==> src/rtl/serial_arith_pkg.sv <==
// Shared types for the bit-serial arithmetic path.
// Sequencer states and default datapath width.
package serial_arith_pkg;

  localparam int DEFAULT_WIDTH = 8;

  typedef enum logic [1:0] {
    IDLE = 2'd0,
    RUN  = 2'd1,
    DONE = 2'd2
  } state_t;

endpackage

==> src/rtl/serial_adder_ctrl_full_adder.sv <==
// One-bit full adder shared by the serial sequencer.
// Pure combinational sum/carry.
module full_adder (
  input  logic a,
  input  logic b,
  input  logic c,
  output logic sum,
  output logic carry
);

  // sum and carry of three input bits
  assign sum   = a ^ b ^ c;
  assign carry = (a & b) | (c & (a ^ b));

endmodule

==> src/rtl/serial_adder_ctrl.sv <==
// Bit-serial add/subtract sequencer, LSB first.
// One full adder reused for WIDTH cycles per operation.
module serial_adder_ctrl
  import serial_arith_pkg::*;
#(
  parameter int WIDTH = DEFAULT_WIDTH,
  parameter int CNT_W = $clog2(WIDTH)
) (
  input  logic             clk,
  input  logic             rst_n,
  input  logic             req_valid,
  output logic             req_ready,
  input  logic [WIDTH-1:0] req_a,
  input  logic [WIDTH-1:0] req_b,
  input  logic             req_sub,
  output logic             rsp_valid,
  input  logic             rsp_ready,
  output logic [WIDTH-1:0] rsp_sum,
  output logic             rsp_cout,
  output logic             rsp_ovf,
  output logic             busy
);

  localparam logic [CNT_W-1:0] LAST =
    CNT_W'(WIDTH - 1);

  state_t           state;
  state_t           state_nxt;
  logic [WIDTH-1:0] sh_a;
  logic [WIDTH-1:0] sh_b;
  logic [WIDTH-1:0] res;
  logic [WIDTH-1:0] res_nxt;
  logic             cy;
  logic [CNT_W-1:0] cnt;
  logic             fa_s;
  logic             fa_c;
  logic             accept;
  logic             last;

  full_adder u_fa (
    .a     (sh_a[0]),
    .b     (sh_b[0]),
    .c     (cy),
    .sum   (fa_s),
    .carry (fa_c)
  );

  assign req_ready = (state == IDLE);
  assign rsp_valid = (state == DONE);
  assign busy      = (state != IDLE);

  assign accept  = req_valid && req_ready;
  assign last    = (state == RUN) && (cnt == LAST);
  assign res_nxt = WIDTH'({fa_s, res} >> 1);

  // state register
  always_ff @(posedge clk or negedge rst_n) begin
    if (!rst_n) state <= IDLE;
    else        state <= state_nxt;
  end

  // next-state: accept, WIDTH bit steps, wait for consumer
  always_comb begin
    state_nxt = state;
    unique case (state)
      IDLE: if (req_valid)      state_nxt = RUN;
      RUN:  if (cnt == LAST)    state_nxt = DONE;
      DONE: if (rsp_ready)      state_nxt = IDLE;
      default:                  state_nxt = IDLE;
    endcase
  end

  // operand shifters, carry, bit counter, partial result
  always_ff @(posedge clk or negedge rst_n) begin
    if (!rst_n) begin
      sh_a <= '0;
      sh_b <= '0;
      res  <= '0;
      cy   <= 1'b0;
      cnt  <= '0;
    end else if (accept) begin
      sh_a <= req_a;
      sh_b <= req_sub ? ~req_b : req_b;
      res  <= '0;
      cy   <= req_sub;
      cnt  <= '0;
    end else if (state == RUN) begin
      sh_a <= sh_a >> 1;
      sh_b <= sh_b >> 1;
      res  <= res_nxt;
      cy   <= fa_c;
      cnt  <= cnt + 1'b1;
    end
  end

  // response registers load on the MSB step and hold afterwards
  always_ff @(posedge clk or negedge rst_n) begin
    if (!rst_n) begin
      rsp_sum  <= '0;
      rsp_cout <= 1'b0;
      rsp_ovf  <= 1'b0;
    end else if (last) begin
      rsp_sum  <= res_nxt;
      rsp_cout <= fa_c;
      rsp_ovf  <= cy ^ fa_c;
    end
  end

endmodule

==> config.mk <==
export PLATFORM = asap7
export DESIGN_NAME = serial_adder_ctrl
export DESIGN_NICKNAME = d
export VERILOG_FILES = /design/src/rtl/serial_arith_pkg.sv /design/src/rtl/serial_adder_ctrl_full_adder.sv /design/src/rtl/serial_adder_ctrl.sv
export SDC_FILE = /design/constraint.sdc
export NUM_CORES = 1
export LEC_CHECK = 0
export BUFFER_PORTS_ARGS = -buffer_cell BUFx2_ASAP7_75t_R
export CAP_MARGIN = 0
export CORE_MARGIN = 1.5
export CORE_UTILIZATION = 45
export CORNER = WC
export CTS_CLUSTER_SIZE = 25
export DETAILED_ROUTE_END_ITERATION = 8
export PLACE_DENSITY = 0.64
export SLEW_MARGIN = 10
export SYNTH_ARGS = -nofsm -noshare
export SYNTH_HDL_FRONTEND = slang
export SYNTH_SLANG_ARGS = --single-unit
==> constraint.sdc <==
# times in ps, capacitances in fF
create_clock -name clk -period 520 [get_ports clk]
set_clock_uncertainty 15 [all_clocks]
set_input_delay 52 -clock clk [delete_from_list [all_inputs] [get_ports clk]]
set_output_delay 52 -clock clk [all_outputs]
set_load 5 [all_outputs]
# Word-level counts from Yosys, hierarchy flattened
# Index checks and enable logic that the tools add are counted.
# op_classes
n_eq_ne	6
mux	15
add_sub_neg	1
reduce_logical	6
bitwise_logic	7
# ops
op	count
8-bit two-way mux	7
8-bit NOT	1
2-bit two-way mux	3
3-bit two-way mux	2
2-bit one-hot mux with 3 select lines	1
2-bit != test (second input constant)	2
2-bit nonzero test	2
3-bit by 1-bit adder with 3-bit output (second input constant)	1
3-bit equality test (second input constant)	1
3-bit AND reduction	1
1-bit bitwise XOR	3
1-bit AND	2
2-bit by 1-bit equality test with 1-bit output (second input constant)	1
2-bit equality test (second input constant)	1
1-bit logical AND	2
2-bit zero test	1
1-bit two-way mux	2
2-bit by 1-bit != test with 1-bit output (second input constant)	1
1-bit bitwise OR	1
# totals
in_bits	21
word_cells	44
output_inout_bits	13
ff_bits	40

# Logic depth before layout (Yosys ltp)
# logic_depth
ltp_word	5
ltp_mapped	5
mapped_depth_nobuf	5

# Cells and area by module
# From an unflattened synthesis, not the netlist that was laid out.
# hier_totals
hier_cells	179
area_unflattened_um2	28.402
# modules_own_cells
mod	cells_per_inst	seq_area_each_um2	instances	area_each_um2
serial_adder_ctrl	176	14.784	1	28.052
full_adder	3	0.000	1	0.350

# Worst setup path after synthesis
# OpenSTA, ideal clock, no wires.
# synth_timing
path_type	register -> output
start	reg state[1]
end	out req_ready
path_stages_with_launch	5
setup_slack_ps	104.9
t_required_ps	453.0
arrival_ps	348.1
path_buffers	2
path_cell_list	DFFASRHQNx1 > BUFx2 > BUFx3 > NAND2x1 > INVx1
# synth_between
elab_chain_cells	1
# synth_rtl
element	line_no	rtl
start: declaration	serial_adder_ctrl.sv:27	state_t state;
start signal: assignment	serial_adder_ctrl.sv:59	else state <= state_nxt;
2-bit zero test	serial_adder_ctrl.sv:48	assign req_ready = (state == IDLE);
end: declaration	serial_adder_ctrl.sv:12	output logic req_ready,
# No other way between the ends.

# Worst setup path in the final report
# Same ends and word-level chain as after synthesis.

==> summary.md <==
| Metric | Value |
|---|---|
| Finished Cell Area | about 37 sq um |
| Period utilisation layout | 0.917 |
| End-of-flow core utilization | 0.587 |
| Ratio of cells with drive above 1 in the final layout | 0.331 |
| Post-place setup slack | approximately 100 ps |
| Worst hold stages | 4 |
| Vias/cell | between 6 and 7 |
| Io pins | 34 |
| First-pass DRT Iterations | 3 |
| Worst slew pin tran | between 150 and 200 ps |
| PwrDens | roughly 10000 nW/um^2 |
| Setup TNS | 0 ps |
| Kind of end point of the critical path | primary output |
| Via count | about 2100 |
| Post-CTS Setup Bufs | 0 |
| Yosys Warn Count | 1 |
| Critical path class | reg2out |
| 1st-iter DRT viols | 81 |
| Register bit total from synthesis | 39 |
| Largest net degree at the start of global routing | 40 |
| Worst slew margin | 0.446 |
| Worst VDD drop | approximately 0.0020 V |
| Clk Latency, worst-skew pair | a little under 80 ps |
| CTS Hold Bufs | 7 |
| Final hold violations | 0 |
| Detailed placement HPWL | 400 um |
| R2R Setup Slk | 98 ps |
| Starting Density | 0.476 |
| IO Port Bufs | 33 |
| Core Footprint | about 64 sq um |
| Final WL | between 500 and 600 um |
| DR WL/cell | around 1.6 um |
| GPL Wtd Cong | a little over 0.5 |
| CP startpoint | state[1] |
| Ant. Diodes | 0 |
| Netlist Area Pre-Place | approximately 30 sq um |
| # nets final | roughly 300 |
| CTS Buf Count | 5 |
| Min-delay worst type | in2reg |
| Hold wc startpoint | rsp_ready |
| Sequential area share after synthesis | 0.486 |
| Status | finished, final reports clean |
| FF-to-FF path depth | 3 |
| H-tree depth | 2 |
| DRC violations left | 0 |
| Max-slew violation count | 0 |
| CTS root buffer | BUFx2 |
| Critical R2R Launch | state[0] |
| Clock Pin Slew Worst Setup and Hold Paths | 50 ps |
| Fmax | ~2100 MHz |
| Count of cell types in the netlist | 30 |
| Vias in the first global route | between 1500 and 2000 |
| Pleak | 327 nW |
| Critical Path AT | roughly 400 ps |
| Cells after Synth | 196 |
| CTS sink cnt | 39 |
| Syn_area_per_cell | around 0.16 sq um |
| CTS tree | done |
| Grt ovf | 0 |
| First-pass GRT wire length | around 900 um |
| Setup violations, final | 0 |
| # Max-Cap Violations | 0 |
| Most frequent cells in the layout | BUFx2, DFFASRHQNx1, TIEHIx1 |
| DRT antenna net count | 0 |
| Worst setup slack after layout | about 43 ps |
| Worst Hold End | state[1] |
| Row count | 29 |
| Chip width | 11.2 um |
| Crit path max fanout | 22 |
| Startpoint types | register |
| RSZ-0062 raised after global routing | false |
| Placed Instance Area | 35.4 sq um |
| Area Growth Syn to Fin | 23.4% |
| Tmin final | about 480 ps |
| Most common cell after layout, fill and taps aside | BUFx2 |
| Die H | 11.2 um |
| GRT Total Usage | 0.0556 |
| Post_cts resized | 0 |
| CP Data Required Time | approximately 450 ps |
| Max Buffers Root-to-Sink | 2 |
| Die area | 126 sq um |
| Reg-to-reg endpoint | cy |
critical path, cell delays in order, from the launching register on:
cell         delay [ps]
DFFASRHQNx1         142
BUFx2                88
NAND2x1              39
INVx1                18
BUFx2                43
Yosys cell counts:
cell         count  area [sq um]
AO31x2           6          1.40
BUFx2            8         0.583
AOI21x1         10          1.17
AO32x1          10          1.17
OAI21x1          1         0.117
OR3x1            6         0.525
NOR3x1           1         0.160
OAI22x1          7          1.02
AND3x1           3         0.262
INVx4            1        0.0875
NAND3x2          1         0.292
NAND2x2          1         0.146
INVx1           33          1.44
OA22x2           1         0.146
TIEHIx1          1        0.0437
AND2x2           6         0.525
OA211x2          3         0.350
XNOR2x2          1         0.160
AO21x2           1         0.102
XOR2x2           8          1.28
AND4x1          11          1.12
AO21x1          24          2.10
NOR2x1           1        0.0875
BUFx6f           2         0.292
NAND2x1          2         0.175
BUFx3            5         0.437
OA21x2           1         0.102
DFFASRHQNx1     39          14.8
OR5x1            1         0.117
FAx1             1         0.204
through the flow:
step           hold slack (ps)  std cells  total power [mW]
2_1_floorplan             8.75        234             0.298
3_3_place_gp              69.7        317             0.324
3_5_place_dp              70.4        317             0.326
4_1_cts                   2.84        331             0.366
5_1_grt                  0.823        339             0.380
6_report                  9.07        339             0.365
sequential cells by signal, indices dropped and copies added (netlist names):
| signal | cells |
|---|---|
| rsp_sum | 8 |
| sh_a | 8 |
| sh_b | 8 |
| res | 7 |
| cnt | 3 |
| state | 2 |
| cy | 1 |
| rsp_cout | 1 |
| rsp_ovf | 1 |
logic make-up (layout without fill, tap and decap cells):
family | after synthesis | in the layout | share of synthesized area
compound gates | 64 | 64 | 0.252
buf+inv | 49 | 96 | 0.0935
flops | 39 | 39 | 0.486
simple gates | 33 | 33 | 0.112
xor+xnor | 9 | 9 | 0.0475
fa+ha+maj | 1 | 1 | 0.00671
other cells | 1 | 39 | 0.00144
how the worst max path moves through the flow:
stage | endpoint | slack (ps)
2_1_floorplan | req_ready | 105
3_3_place_gp | sh_b[6] | 107
3_5_place_dp | rsp_sum[7] | 104
4_1_cts | req_ready | 38
5_1_grt | req_ready | 22
6_report | req_ready | 43
power by group:
part,switching (mW),total [mW],internal [mW]
Clock,0.0215,0.0406,0.0191
Combinational,0.100,0.185,0.0846
Sequential,0.0241,0.140,0.115
layer usage:
layer | part of all wire | wire [um] | vias up | track usage
M1 | - | - | 801 | -
M2 | 0.40 | 223 | 1163 | 0.133
M3 | 0.46 | 255 | 115 | 0.100
M4 | 0.099 | 55 | 22 | 0.0202
M5 | 0.038 | 21 | 0 | 0.0192
M6 | 0 | 0 | 0 | 0
M7 | 0 | 0 | - | 0
final cells by class:
cell class | count | area [sq um]
Clock buffer | 7 | 0.744
Fill cell | 358 | 26.3
Inverter | 34 | 1.55
Multi-Input combinational cell | 107 | 12.7
Sequential cell | 39 | 14.8
Tap cell | 58 | 1.69
Tie cell | 39 | 1.71
Timing Repair Buffer | 55 | 4.30
No activity file was read; power rests on OpenSTA's default activity.
